==> config.mk <==
export PLATFORM = asap7
export DESIGN_NAME = multi_breath_pwm_flat
export DESIGN_NICKNAME = d
export VERILOG_FILES = /design/src/rtl/multi_breath_pwm_if.sv /design/src/rtl/multi_breath_pwm.sv /design/src/flat_wrapper.sv
export SDC_FILE = /design/constraint.sdc
export NUM_CORES = 1
export LEC_CHECK = 0
export BUFFER_PORTS_ARGS = -buffer_cell BUFx2_ASAP7_75t_R
export CORE_ASPECT_RATIO = 0.75
export CORE_UTILIZATION = 30
export CORNER = TC
export DETAILED_ROUTE_END_ITERATION = 7
export PLACE_DENSITY = 0.55
export SYNTH_ARGS = -nofsm -noshare
export SYNTH_HDL_FRONTEND = slang
export SYNTH_SLANG_ARGS = --single-unit
==> constraint.sdc <==
# times in ps, capacitances in fF
create_clock -name clk -period 510 [get_ports clk]
set_clock_uncertainty 20 [all_clocks]
set_input_delay 76.5 -clock clk [delete_from_list [all_inputs] [get_ports clk]]
set_output_delay 76.5 -clock clk [all_outputs]
set_load 1 [all_outputs]
==> src/rtl/multi_breath_pwm_if.sv <==
// Key inputs and LED/status outputs of the multi-channel breathing PWM dimmer.
// The master side drives the debounced keys; the slave side is the dimmer itself.
interface multi_breath_pwm_if #(
  parameter int CH_NUM  = 4,
  parameter int CNT_NUM = 8
);
  localparam int CNT_WIDTH = $clog2(CNT_NUM + 1);
  localparam int SEL_WIDTH = (CH_NUM > 1) ? $clog2(CH_NUM) : 1;

  logic                        key_up;
  logic                        key_down;
  logic                        key_sel;
  logic                        key_mode;
  logic [CH_NUM-1:0]           led;
  logic [CH_NUM*CNT_WIDTH-1:0] duty_flat;
  logic [SEL_WIDTH-1:0]        sel;
  logic                        mode;
  logic [CNT_WIDTH-1:0]        cnt;

  modport master (
    output key_up,
    output key_down,
    output key_sel,
    output key_mode,
    input  led,
    input  duty_flat,
    input  sel,
    input  mode,
    input  cnt
  );

  modport slave (
    input  key_up,
    input  key_down,
    input  key_sel,
    input  key_mode,
    output led,
    output duty_flat,
    output sel,
    output mode,
    output cnt
  );
endinterface

==> src/rtl/multi_breath_pwm.sv <==
// Multi-channel key-controlled PWM dimmer with a shared period counter and a
// breath mode in which every channel follows one internal triangle duty ramp.
module multi_breath_pwm #(
  parameter int CH_NUM   = 4,
  parameter int CNT_NUM  = 8,
  parameter int STEP_DIV = 2
) (
  input logic              clk,
  input logic              rst,
  multi_breath_pwm_if.slave bus
);
  localparam int CNT_WIDTH  = $clog2(CNT_NUM + 1);
  localparam int SEL_WIDTH  = (CH_NUM > 1) ? $clog2(CH_NUM) : 1;
  localparam int PCNT_WIDTH = (STEP_DIV > 1) ? $clog2(STEP_DIV) : 1;

  localparam logic [CNT_WIDTH-1:0]  CNT_MAX   = CNT_WIDTH'(CNT_NUM);
  localparam logic [CNT_WIDTH-1:0]  CNT_LAST  = CNT_WIDTH'(CNT_NUM - 1);
  localparam logic [CNT_WIDTH-1:0]  DUTY_INIT = CNT_WIDTH'(CNT_NUM / 2);
  localparam logic [SEL_WIDTH-1:0]  SEL_LAST  = SEL_WIDTH'(CH_NUM - 1);
  localparam logic [PCNT_WIDTH-1:0] PCNT_LAST = PCNT_WIDTH'(STEP_DIV - 1);

  typedef enum logic {
    MODE_MANUAL = 1'b0,
    MODE_BREATH = 1'b1
  } mode_t;

  typedef enum logic {
    DIR_UP   = 1'b0,
    DIR_DOWN = 1'b1
  } dir_t;

  logic                  key_up_q;
  logic                  key_down_q;
  logic                  key_sel_q;
  logic                  key_mode_q;
  logic                  press_up;
  logic                  press_down;
  logic                  press_sel;
  logic                  press_mode;

  logic [CNT_WIDTH-1:0]  cnt_q;
  logic [CH_NUM-1:0]     led_q;

  mode_t                 mode_q;
  mode_t                 mode_d;
  logic [SEL_WIDTH-1:0]  sel_q;
  logic [SEL_WIDTH-1:0]  sel_d;
  logic [CNT_WIDTH-1:0]  duty_q [CH_NUM];
  logic [CNT_WIDTH-1:0]  duty_d [CH_NUM];
  logic [CNT_WIDTH-1:0]  br_q;
  logic [CNT_WIDTH-1:0]  br_d;
  dir_t                  dir_q;
  dir_t                  dir_d;
  logic [PCNT_WIDTH-1:0] pcnt_q;
  logic [PCNT_WIDTH-1:0] pcnt_d;

  logic [CNT_WIDTH-1:0]        eff [CH_NUM];
  logic [CH_NUM*CNT_WIDTH-1:0] eff_flat;

  // History registers reset to 1 so a key held through reset must be released first.
  always_ff @(posedge clk) begin
    if (!rst) begin
      key_up_q   <= 1'b1;
      key_down_q <= 1'b1;
      key_sel_q  <= 1'b1;
      key_mode_q <= 1'b1;
    end else begin
      key_up_q   <= bus.key_up;
      key_down_q <= bus.key_down;
      key_sel_q  <= bus.key_sel;
      key_mode_q <= bus.key_mode;
    end
  end

  assign press_up   = bus.key_up   & ~key_up_q;
  assign press_down = bus.key_down & ~key_down_q;
  assign press_sel  = bus.key_sel  & ~key_sel_q;
  assign press_mode = bus.key_mode & ~key_mode_q;

  always_ff @(posedge clk) begin
    if (!rst) begin
      cnt_q <= '0;
    end else if (cnt_q == CNT_LAST) begin
      cnt_q <= '0;
    end else begin
      cnt_q <= cnt_q + 1'b1;
    end
  end

  always_ff @(posedge clk) begin
    if (!rst) begin
      mode_q <= MODE_MANUAL;
      sel_q  <= '0;
      br_q   <= '0;
      dir_q  <= DIR_UP;
      pcnt_q <= '0;
      for (int i = 0; i < CH_NUM; i++) begin
        duty_q[i] <= DUTY_INIT;
      end
    end else begin
      mode_q <= mode_d;
      sel_q  <= sel_d;
      br_q   <= br_d;
      dir_q  <= dir_d;
      pcnt_q <= pcnt_d;
      for (int i = 0; i < CH_NUM; i++) begin
        duty_q[i] <= duty_d[i];
      end
    end
  end

  // Ramp stepping runs first; a mode press entering breath then overrides it with a fresh ramp.
  always_comb begin
    mode_d = mode_q;
    sel_d  = sel_q;
    br_d   = br_q;
    dir_d  = dir_q;
    pcnt_d = pcnt_q;
    for (int i = 0; i < CH_NUM; i++) begin
      duty_d[i] = duty_q[i];
    end

    if (mode_q == MODE_BREATH && cnt_q == CNT_LAST) begin
      if (pcnt_q == PCNT_LAST) begin
        pcnt_d = '0;
        if (dir_q == DIR_UP) begin
          if (br_q == CNT_MAX) begin
            br_d  = CNT_MAX - 1'b1;
            dir_d = DIR_DOWN;
          end else begin
            br_d = br_q + 1'b1;
          end
        end else begin
          if (br_q == '0) begin
            br_d  = CNT_WIDTH'(1);
            dir_d = DIR_UP;
          end else begin
            br_d = br_q - 1'b1;
          end
        end
      end else begin
        pcnt_d = pcnt_q + 1'b1;
      end
    end

    if (press_mode) begin
      if (mode_q == MODE_MANUAL) begin
        mode_d = MODE_BREATH;
        br_d   = '0;
        dir_d  = DIR_UP;
        pcnt_d = '0;
      end else begin
        mode_d = MODE_MANUAL;
      end
    end else if (press_sel) begin
      sel_d = (sel_q == SEL_LAST) ? '0 : sel_q + 1'b1;
    end else if (mode_q == MODE_MANUAL && (press_up ^ press_down)) begin
      if (press_up && duty_q[sel_q] != CNT_MAX) begin
        duty_d[sel_q] = duty_q[sel_q] + 1'b1;
      end else if (press_down && duty_q[sel_q] != '0) begin
        duty_d[sel_q] = duty_q[sel_q] - 1'b1;
      end
    end
  end

  always_comb begin
    eff_flat = '0;
    for (int i = 0; i < CH_NUM; i++) begin
      eff[i] = (mode_q == MODE_BREATH) ? br_q : duty_q[i];
      eff_flat[i*CNT_WIDTH +: CNT_WIDTH] = eff[i];
    end
  end

  // Active-low drive: lit while the shared counter is below the channel's effective duty.
  always_ff @(posedge clk) begin
    if (!rst) begin
      led_q <= '1;
    end else begin
      for (int i = 0; i < CH_NUM; i++) begin
        led_q[i] <= (cnt_q < eff[i]) ? 1'b0 : 1'b1;
      end
    end
  end

  assign bus.led       = led_q;
  assign bus.duty_flat = eff_flat;
  assign bus.sel       = sel_q;
  assign bus.mode      = mode_q;
  assign bus.cnt       = cnt_q;
endmodule

==> src/flat_wrapper.sv <==
// flat-port wrapper written by rule: the top's interface ports become plain ports
module multi_breath_pwm_flat 
#(
  parameter int CH_NUM   = 4,
  parameter int CNT_NUM  = 8,
  parameter int STEP_DIV = 2
)
  (clk, rst, bus_key_up, bus_key_down, bus_key_sel, bus_key_mode, bus_led, bus_duty_flat, bus_sel, bus_mode, bus_cnt);
  multi_breath_pwm_if #(.CH_NUM(CH_NUM), .CNT_NUM(CNT_NUM)) bus_i ();
  input logic clk;
  input logic rst;
  input wire logic [$bits(bus_i.key_up)-1:0] bus_key_up;
  input wire logic [$bits(bus_i.key_down)-1:0] bus_key_down;
  input wire logic [$bits(bus_i.key_sel)-1:0] bus_key_sel;
  input wire logic [$bits(bus_i.key_mode)-1:0] bus_key_mode;
  output wire logic [$bits(bus_i.led)-1:0] bus_led;
  output wire logic [$bits(bus_i.duty_flat)-1:0] bus_duty_flat;
  output wire logic [$bits(bus_i.sel)-1:0] bus_sel;
  output wire logic [$bits(bus_i.mode)-1:0] bus_mode;
  output wire logic [$bits(bus_i.cnt)-1:0] bus_cnt;
  assign bus_i.key_up = bus_key_up;
  assign bus_i.key_down = bus_key_down;
  assign bus_i.key_sel = bus_key_sel;
  assign bus_i.key_mode = bus_key_mode;
  assign bus_led = bus_i.led;
  assign bus_duty_flat = bus_i.duty_flat;
  assign bus_sel = bus_i.sel;
  assign bus_mode = bus_i.mode;
  assign bus_cnt = bus_i.cnt;
  multi_breath_pwm #(.CH_NUM(CH_NUM), .CNT_NUM(CNT_NUM), .STEP_DIV(STEP_DIV)) u_core (.clk(clk), .rst(rst), .bus(bus_i));
endmodule
==> flow_summary_export.csv, run 1 <==
group,metric,value,unit
synthesis,ys_types,31,
timing,finalHoldViolCount,0,
layout,num-fill-cells,555,
drt,via_per_inst,6.61,
global_route,busiest_layer,"M2",
global_route,grt_pass1_vias,2219,
drt,firstDrtPassIters,2,
synthesis,yosysWarnings,1,
placed_design,io_buffers,32,
power_and_ir_drop,power_density,5340,nW/um2
clock_tree,cts_max_level,2,
die,die_w,14.5,um
die,rows,34,
drt,detail_route.wl_per_cell,1.87,um
job,cap_viol_max_count,0,
power_and_ir_drop,p_leak,37.7,nW
placed_design,post-place-ws,95.3,ps
layout,nets,311,
layout,seq_area,11.4,um2
clock_tree,cts_resized,0,
clock_tree,cts_setup_buffers,0,
drt,vias,2471,
layout,diodes,0,
die,coreArea,114,um2
global_route,m2_usage,14.6,%
clock_tree,tritoncts,"built",
critical_path,worstSetupPathType,"reg2reg",
clock_tree,clock_latency,57,ps
timing,setup_viol,0,
synthesis,synth_seq_cells,39,
synthesis,seq_area_frac_synth,32.5,%
synthesis,synth_area,35.0,um2
timing,post-route-min-period,416,ps
layout,drive_gt1_share,47.1,%
synthesis,avgSynthCellArea,0.125,um2
synthesis,synth_nets,286,
power_and_ir_drop,ir_drop,0.00139,V
layout,final_cells,374,
run_status,status,"finished clean",
layout,areaGrowthSynthToFinish,11.1,%
die,start_util,30.7,%
global_route,grt_pass1_wl,1110,um
timing,slew_viol_final,0,
timing,tns,0,ps
critical_path,path_max_fanout,20,
global_route,gr-total-overflow,0,
timing,max_slew.worst_pin.slew,117,ps
layout,layout_commonest_cell,"DFFHQNx1",
clock_tree,postCtsHoldBufs,0,
die,die_h,11.4,um
drt,drtIter0Drc,74,
drt,postRouteWirelength,699,um
timing,fin_ws,94.2,ps
global_route,grtUsagem4,2.23,%
layout,multi_input_area,20.5,um2
clock_tree,max-clock-path-buffers,2,
critical_path,cp.required,535,ps
synthesis,syn_inst,280,
die,ioPinCount,33,
global_route,grt_max_degree,30,
die,dieArea,164,um2
min_path,hp-class,"in2reg",
placed_design,dp_hpwl,548,um
timing,fmax,2400,MHz
global_route,grt_use_m3,8.32,%
timing,grt_setup_unrepaired,"no",
clock_tree,cts.sinks,39,
global_route,grt_usage,5.39,%
critical_path,worstPathArrival,441,ps
layout,final_cell_mix,"DFFHQNx1 (39), INVx1 (38), BUFx2 (32), NAND2x1 (29), OA211x2 (26)",
clock_tree,clock-root-buffer,"BUFx4",
clock_tree,numCtsBuffers,5,
drt,post-route-drc-count,0,
timing,maxSlewHeadroom,63.5,%
critical_path,end_kind,"flop",
placed_design,dp_cells,366,
drt,ant_nets,0,
critical_path,start_kind,"flop",
clock_tree,clk_pin_slew_worst_paths,23,ps
timing,period_share,81.5,%
placed_design,gp_congestion,0.546,
==> power breakdown <==
part	total (W)	internal, W	switching (W)	leakage, nW
clock	0.0000618	0.0000303	0.0000315	1.12
combinational	0.0000474	0.0000234	0.0000240	28.0
sequential	0.0000985	0.0000943	0.00000419	8.62
total	0.000208	0.000148	0.0000596	37.7
==> routing by layer <==
metal | vias up | routed length, um
M1 | 1008 | -
M2 | 1327 | 351
M3 | 114 | 270
M4 | 22 | 51
M5 | 0 | 25
M6 | 0 | 0
M7 | - | 0
==> stage by stage <==
step           utilization, %  hold WS (ps)  area (um2)  power (W)
6_report                 34.1          19.0        38.9   0.000208
5_1_grt                  34.1          17.3        38.9   0.000214
4_1_cts                  34.1          18.2        38.9   0.000209
3_5_place_dp             33.3          45.7        38.0   0.000150
3_3_place_gp             33.3          45.3        38.0   0.000150
2_1_floorplan               -          43.5        35.0   0.000141
==> cells in the mapped netlist <==
library cell	count	area, um2
AND2x2	16	1.40
AND3x1	7	0.612
AND4x1	3	0.306
AO211x2	6	1.40
AO21x1	5	0.437
AO21x2	8	0.816
AO221x1	2	0.292
AO222x2	2	0.350
AOI211x1	2	0.350
AOI21x1	13	1.52
AOI22x1	2	0.292
BUFx12f	1	0.262
BUFx2	12	0.875
BUFx3	1	0.0875
BUFx6f	2	0.292
DFFHQNx1	39	11.4
INVx1	38	1.66
MAJx2	8	1.05
NAND2x1	29	2.54
NOR2x1	3	0.262
NOR2x2	4	0.583
OA211x2	26	3.03
OA21x2	16	1.63
OAI21x1	2	0.233
OAI22x1	1	0.146
OR2x2	10	0.875
OR3x1	14	1.22
OR4x1	2	0.204
OR4x2	1	0.117
XNOR2x2	3	0.481
XOR2x2	2	0.321
==> registers in the layout (all words and copies together), names as in the netlist, 2 cells and up, named ones only <==
| name | cells |
|---|---|
| u_core.br_q | 4 |
| u_core.bus.sel | 2 |
| u_core.duty_q | 16 |
| u_core.bus.led | 4 |
| u_core.bus.cnt | 4 |
==> worst max-delay path, stage by stage, from the launching register on <==
cell and delay, ps:
DFFHQNx1 104, NAND2x1 15, OA211x2 45, OR4x2 57, OR4x1 42, AOI22x1 16
BUFx3 42, OA21x2 35, AO211x2 24
==> area by class of cell <==
type,instances,share of cell area [%]
Sequential cell,39,29.2
Inverter,38,4.27
Clock buffer,7,2.14
Clock inverter,1,0.187
Timing Repair Buffer,34,6.45
Tap cell,68,5.10
Multi-Input combinational cell,187,52.6
==> cell families (layout without fill, tap and decap cells) <==
kind of cell / Yosys count / after routing / share of synthesized area, %
and+or+nand+nor: 89 / 89 / 23.2
DFF: 39 / 39 / 32.5
buffers and inverters: 54 / 80 / 9.08
adders and majority gates: 8 / 8 / 3.00
xor gates and xnor gates: 5 / 5 / 2.29
AOI/OAI and AO/OA: 85 / 85 / 30.0
==> final timing paths <==
kind,cells past startpoint,end,startpoint,slack [ps]
setup / recovery,8,u_core.duty_q[1][2],flop,94
hold / removal,3,u_core.key_down_q,bus_key_down,19
setup reg to reg,8,u_core.duty_q[1][2],flop,94
hold reg to reg,2,u_core.pcnt_q,u_core.pcnt_q,45
No activity file was read; power rests on OpenSTA's default activity.
==> run 2, diff against run 1 <==
--- a/config.mk
+++ b/config.mk
@@ -10,7 +10,7 @@
 export CORE_UTILIZATION = 30
 export CORNER = TC
 export DETAILED_ROUTE_END_ITERATION = 7
-export PLACE_DENSITY = 0.55
+export PLACE_DENSITY = 0.56
 export SYNTH_ARGS = -nofsm -noshare
 export SYNTH_HDL_FRONTEND = slang
 export SYNTH_SLANG_ARGS = --single-unit
==> constraint.sdc (replaced) <==
# times in ps, capacitances in fF
create_clock -name clk -period 380 [get_ports clk]
set_clock_uncertainty 20 [all_clocks]
set_input_delay 57 -clock clk [delete_from_list [all_inputs] [get_ports clk]]
set_output_delay 57 -clock clk [all_outputs]
set_load 1 [all_outputs]
==> run 2 against run 1 <==
Effect of this change: sequential share of layout area decreased by 0.37 points; critical endpoint is now u_core.duty_q[2][2]; non-clock buffer count grew 6; global-route usage down 0.12 points.
==> flow_summary_export.csv, run 2 (synthesized netlist as in run 1, its figures left out) <==
group,metric,value,unit
placed_design,dpl_cell_area,38.5,um2
timing,max_slew.worst_pin.slew,108,ps
timing,grt_setup_unrepaired,"no",
die,rows,34,
drt,dr_wl_m4,50,um
global_route,grt_usage,5.28,%
global_route,grt_pass1_wl,1100,um
critical_path,end_kind,"flop",
critical_path,rrSetupSlack,8,ps
global_route,gr-total-overflow,0,
drt,route.m3.wl,282,um
layout,diodes,0,
placed_design,io_buffers,32,
clock_tree,tritoncts,"built",
critical_path,worstSetupPathType,"reg2reg",
clock_tree,clock_latency,57,ps
layout,largest_reg_flops,16,
die,ioPinCount,33,
layout,stdcell_area,39.5,um2
timing,fin_ws,7.98,ps
power_and_ir_drop,p_sw,0.0000788,W
layout,areaGrowthSynthToFinish,12.7,%
timing,post-route-min-period,372,ps
drt,via_per_inst,6.54,
layout,drive_gt1_share,48.4,%
clock_tree,cts.sinks,39,
clock_tree,clock-root-buffer,"BUFx4",
power_and_ir_drop,internal_power,0.000196,W
layout,final_cell_mix,"INVx1 (38), DFFHQNx1 (38), BUFx2 (34), NAND2x1 (29), OA211x2 (26)",
placed_design,post-place-ws,2.94,ps
timing,finalHoldViolCount,0,
global_route,grt_max_degree,30,
timing,maxSlewHeadroom,66.1,%
critical_path,critPathCapture,"u_core.duty_q[2][2]",
timing,tns,0,ps
drt,postRouteWirelength,694,um
critical_path,worstPathArrival,397,ps
critical_path,start_kind,"flop",
power_and_ir_drop,power.share.switching,28.7,%
drt,dr.max_layer_used,"M5",
die,coreArea,114,um2
clock_tree,clk_pin_slew_worst_paths,23,ps
drt,post-route-drc-count,0,
drt,firstDrtPassIters,3,
layout,regMostFlops,"u_core.duty_q",
timing,fmax,2690,MHz
placed_design,gp_congestion,0.554,
layout,nets,317,
job,cap_viol_max_count,0,
critical_path,timing.rr.end,"u_core.duty_q[2][2]",
drt,wl_m2,342,um
critical_path,r2r_cells,8,
drt,ant_nets,0,
power_and_ir_drop,p_seq_share,47.5,%
die,start_util,30.7,%
power_and_ir_drop,power_density,6960,nW/um2
timing,setup_viol,0,
power_and_ir_drop,combPwrFrac,24.5,%
clock_tree,max-clock-path-buffers,2,
timing,period_share,97.9,%
run_status,status,"finished clean",
critical_path,cp.required,405,ps
clock_tree,numCtsBuffers,5,
critical_path,path_max_fanout,20,
clock_tree,cts_max_level,2,
drt,vias,2485,
clock_tree,cts_setup_buffers,0,
die,dieArea,164,um2
placed_design,dp_hpwl,549,um
global_route,grt_pass1_vias,2305,
power_and_ir_drop,p_leak,38.8,nW
power_and_ir_drop,ir_drop,0.00152,V
die,die_w,14.5,um
die,die_h,11.4,um
drt,detail_route.wl_per_cell,1.83,um
power_and_ir_drop,clkPwrFrac,28.0,%
timing,slew_viol_final,0,
min_path,hp-class,"in2reg",
drt,drtIter0Drc,100,
run 2: per-layer routing:
metal / track usage (%) / up-vias
M7: 0 / -
M6: 0 / 0
M5: 1.23 / 0
M4: 1.92 / 26
M3: 8.79 / 105
M2: 13.9 / 1334
M1: - / 1020
run 2: cell type report:
type | count | area (um2)
clock buffers | 8 | 0.816
fillers | 547 | 74.6
inverters | 38 | 1.66
multi-input cells | 187 | 20.5
flip-flops and latches | 39 | 11.4
well taps | 68 | 1.98
repair buffers | 40 | 3.13
run 2: worst max-delay path, cell delays in order, from the launching register on:
cell and delay (ps):
DFFHQNx1 65, INVx1 22, OA211x2 49, OR4x2 56
OR4x1 42, AOI22x1 18, BUFx6f 29, OA21x2 30
AO211x2 23
run 2: worst min-delay path by stage:
stage / start / end / slack (ps) / cells past startpoint
floorplan: bus_key_down / u_core.key_down_q / 42 / 2
detailed placement: u_core.pcnt_q / u_core.pcnt_q / 45 / 2
finish: bus_key_sel / u_core.key_sel_q / 3 / 2
global route: bus_key_sel / u_core.key_sel_q / 1 / 2
global placement: u_core.pcnt_q / u_core.pcnt_q / 45 / 2
CTS: bus_key_sel / u_core.key_sel_q / 3 / 2
run 2: power by group through the flow:
stage	logic [W]	registers, W	clock network, W
floorplan	0.0000543	0.000135	0
global placement	0.0000670	0.000135	0
detailed placement	0.0000672	0.000136	0
CTS	0.0000676	0.000130	0.0000779
global route	0.0000705	0.000131	0.0000819
finish	0.0000671	0.000130	0.0000769
run 2: what timing repair did:
action,in CTS,in global routing
hold endpoints to repair,1,0
setup endpoints to repair,0,13
resized for setup,0,1
hold buffers,1,0
run 2: stage by stage:
stage | hold WS (ps) | utilization [%] | std cells | power [W]
6_report | 3.16 | 34.6 | 380 | 0.000275
3_3_place_gp | 45.3 | 33.8 | 371 | 0.000203
4_1_cts | 2.52 | 34.6 | 380 | 0.000276
2_1_floorplan | 42.4 | - | 280 | 0.000189
5_1_grt | 1.02 | 34.6 | 380 | 0.000283
3_5_place_dp | 45.1 | 33.8 | 371 | 0.000203
==> run 3, diff against run 2 <==
--- a/config.mk
+++ b/config.mk
@@ -7,10 +7,10 @@
 export LEC_CHECK = 0
 export BUFFER_PORTS_ARGS = -buffer_cell BUFx2_ASAP7_75t_R
 export CORE_ASPECT_RATIO = 0.75
-export CORE_UTILIZATION = 30
+export CORE_UTILIZATION = 45
 export CORNER = TC
 export DETAILED_ROUTE_END_ITERATION = 7
-export PLACE_DENSITY = 0.56
+export PLACE_DENSITY = 0.74
 export SYNTH_ARGS = -nofsm -noshare
 export SYNTH_HDL_FRONTEND = slang
 export SYNTH_SLANG_ARGS = --single-unit
==> run 3 against run 2 <==
Effect of this change: die area decreased by 29%; first-iteration DRC count decreased by 65%; clock power shrank 11%; register-to-register slack barely moved; total power decreased by 1.9%; clock-buffer cell count unchanged; fmax is essentially flat; sequential power barely moved; critical path depth rose by 1; design area grew 1.9%; via count up 5.8%; highest routed layer unchanged.
==> flow_summary_export.csv, run 3 (synthesized netlist as in run 1, its figures left out) <==
group,metric,value,unit
die,die_h,9.64,um
die,rows,28,
placed_design,dpl_cell_area,38.1,um2
die,die_w,12.2,um
clock_tree,clock_latency,53,ps
timing,maxSlewHeadroom,67.5,%
run_status,status,"finished clean",
drt,drtIter0Drc,35,
timing,finalHoldViolCount,0,
timing,period_share,97.9,%
die,start_util,45.6,%
placed_design,dp_hpwl,503,um
timing,setup_viol,0,
critical_path,cp.required,401,ps
layout,areaGrowthSynthToFinish,14.8,%
timing,max_slew.worst_pin.slew,104,ps
layout,diodes,0,
drt,via_per_inst,6.92,
drt,firstDrtPassIters,3,
power_and_ir_drop,power_density,6700,nW/um2
clock_tree,cts_max_level,2,
layout,layout_commonest_cell,"BUFx2",
job,cap_viol_max_count,0,
layout,largest_reg_flops,16,
clock_tree,tritoncts,"built",
critical_path,max_stage_delay,72,ps
layout,drive_gt1_share,50.9,%
global_route,grt_usage,6.86,%
clock_tree,cts.sinks,39,
global_route,grt_pass1_vias,2314,
clock_tree,clock-root-buffer,"BUFx2",
placed_design,io_buffers,32,
drt,detail_route.wl_per_cell,1.76,um
critical_path,slowest_stage,"DFFHQNx2",
layout,final_cell_mix,"BUFx2 (43), DFFHQNx1 (38), INVx1 (37), NAND2x1 (29), OA211x2 (26)",
critical_path,crit_chain,"BUFx3 > NAND2x1 > OA211x2 > OR4x2 > OR4x1 > AOI22x1 > BUFx6f > OA21x2 > AO211x2",
power_and_ir_drop,ir_drop,0.00237,V
critical_path,worstPathArrival,393,ps
power_and_ir_drop,p_leak,40.9,nW
clock_tree,numCtsBuffers,5,
timing,post-route-min-period,372,ps
min_path,hp-class,"in2reg",
global_route,grt_max_degree,30,
layout,regMostFlops,"u_core.duty_q",
critical_path,worstSetupPathType,"reg2reg",
timing,fmax,2690,MHz
critical_path,path_max_fanout,5,
timing,tns,0,ps
clock_tree,clk_pin_slew_worst_paths,36,ps
clock_tree,max-clock-path-buffers,2,
drt,post-route-drc-count,0,
layout,nets,329,
layout,stdcell_area,40.2,um2
timing,slew_viol_final,0,
drt,ant_nets,0,
drt,postRouteWirelength,668,um
layout,finish.utilization,52.4,%
global_route,gr-total-overflow,0,
critical_path,start_kind,"flop",
die,coreArea,76.7,um2
drt,vias,2630,
critical_path,end_kind,"flop",
global_route,grt_pass1_wl,1040,um
die,ioPinCount,33,
placed_design,gp_congestion,0.540,
die,dieArea,117,um2
[run 3: metrics by stage]
stage	hold WS (ps)	worst slack (ps)	power (W)	instances
2_1_floorplan	42.4	22.3	0.000189	280
3_3_place_gp	45.2	7.86	0.000202	358
3_5_place_dp	46.3	2.68	0.000202	358
4_1_cts	2.84	3.35	0.000266	367
5_1_grt	15.0	-1.90	0.000278	380
6_report	16.0	7.88	0.000269	380
[run 3: final cells by class]
class | count | area, um2
Inverter | 38 | 1.68
Sequential cell | 39 | 11.4
Fill cell | 402 | 36.6
Multi-Input combinational cell | 187 | 20.5
Clock buffer | 8 | 0.714
Timing Repair Buffer | 52 | 4.26
Tap cell | 56 | 1.63
[run 3: metal layers]
metal / up-vias / global-route usage, % / routed length (um)
M7: - / 0 / 0
M6: 0 / 0 / 0
M5: 0 / 1.11 / 18
M4: 23 / 2.57 / 78
M3: 169 / 12.4 / 295
M2: 1394 / 17.2 / 274
M1: 1044 / - / -
[run 3: worst paths after layout]
check / startpoint / to / slack (ps) / depth (start not counted)
setup reg to reg: flop / u_core.duty_q[0][2] / 8 / 9
setup / recovery: flop / u_core.duty_q[0][2] / 8 / 9
hold reg to reg: u_core.pcnt_q / u_core.pcnt_q / 45 / 2
hold / removal: bus_key_down / u_core.key_down_q / 16 / 4
[run 3: worst max-delay path: cells and delay by family, from the launching register on]
family,cells,cell delay [ps]
AOI/OAI and AO/OA,4,116
and+or+nand+nor,3,99
DFF,1,72
buffers and inverters,2,51
[run 3: power breakdown]
part / internal [W] / switching, W / leakage, nW
Clock: 0.0000295 / 0.0000387 / 0.784
Combinational: 0.0000360 / 0.0000351 / 31.5
Sequential: 0.000126 / 0.00000371 / 8.67
[run 3: repair_timing]
item                                    in CTS  in global routing
setup buffers                                0                  8
gates cloned                                 0                  2
endpoints found under the setup margin       1                 15
pin swaps                                    0                  3
hold endpoints to repair                     1                  3
hold buffers                                 1                  3
resized for setup                            1                  7
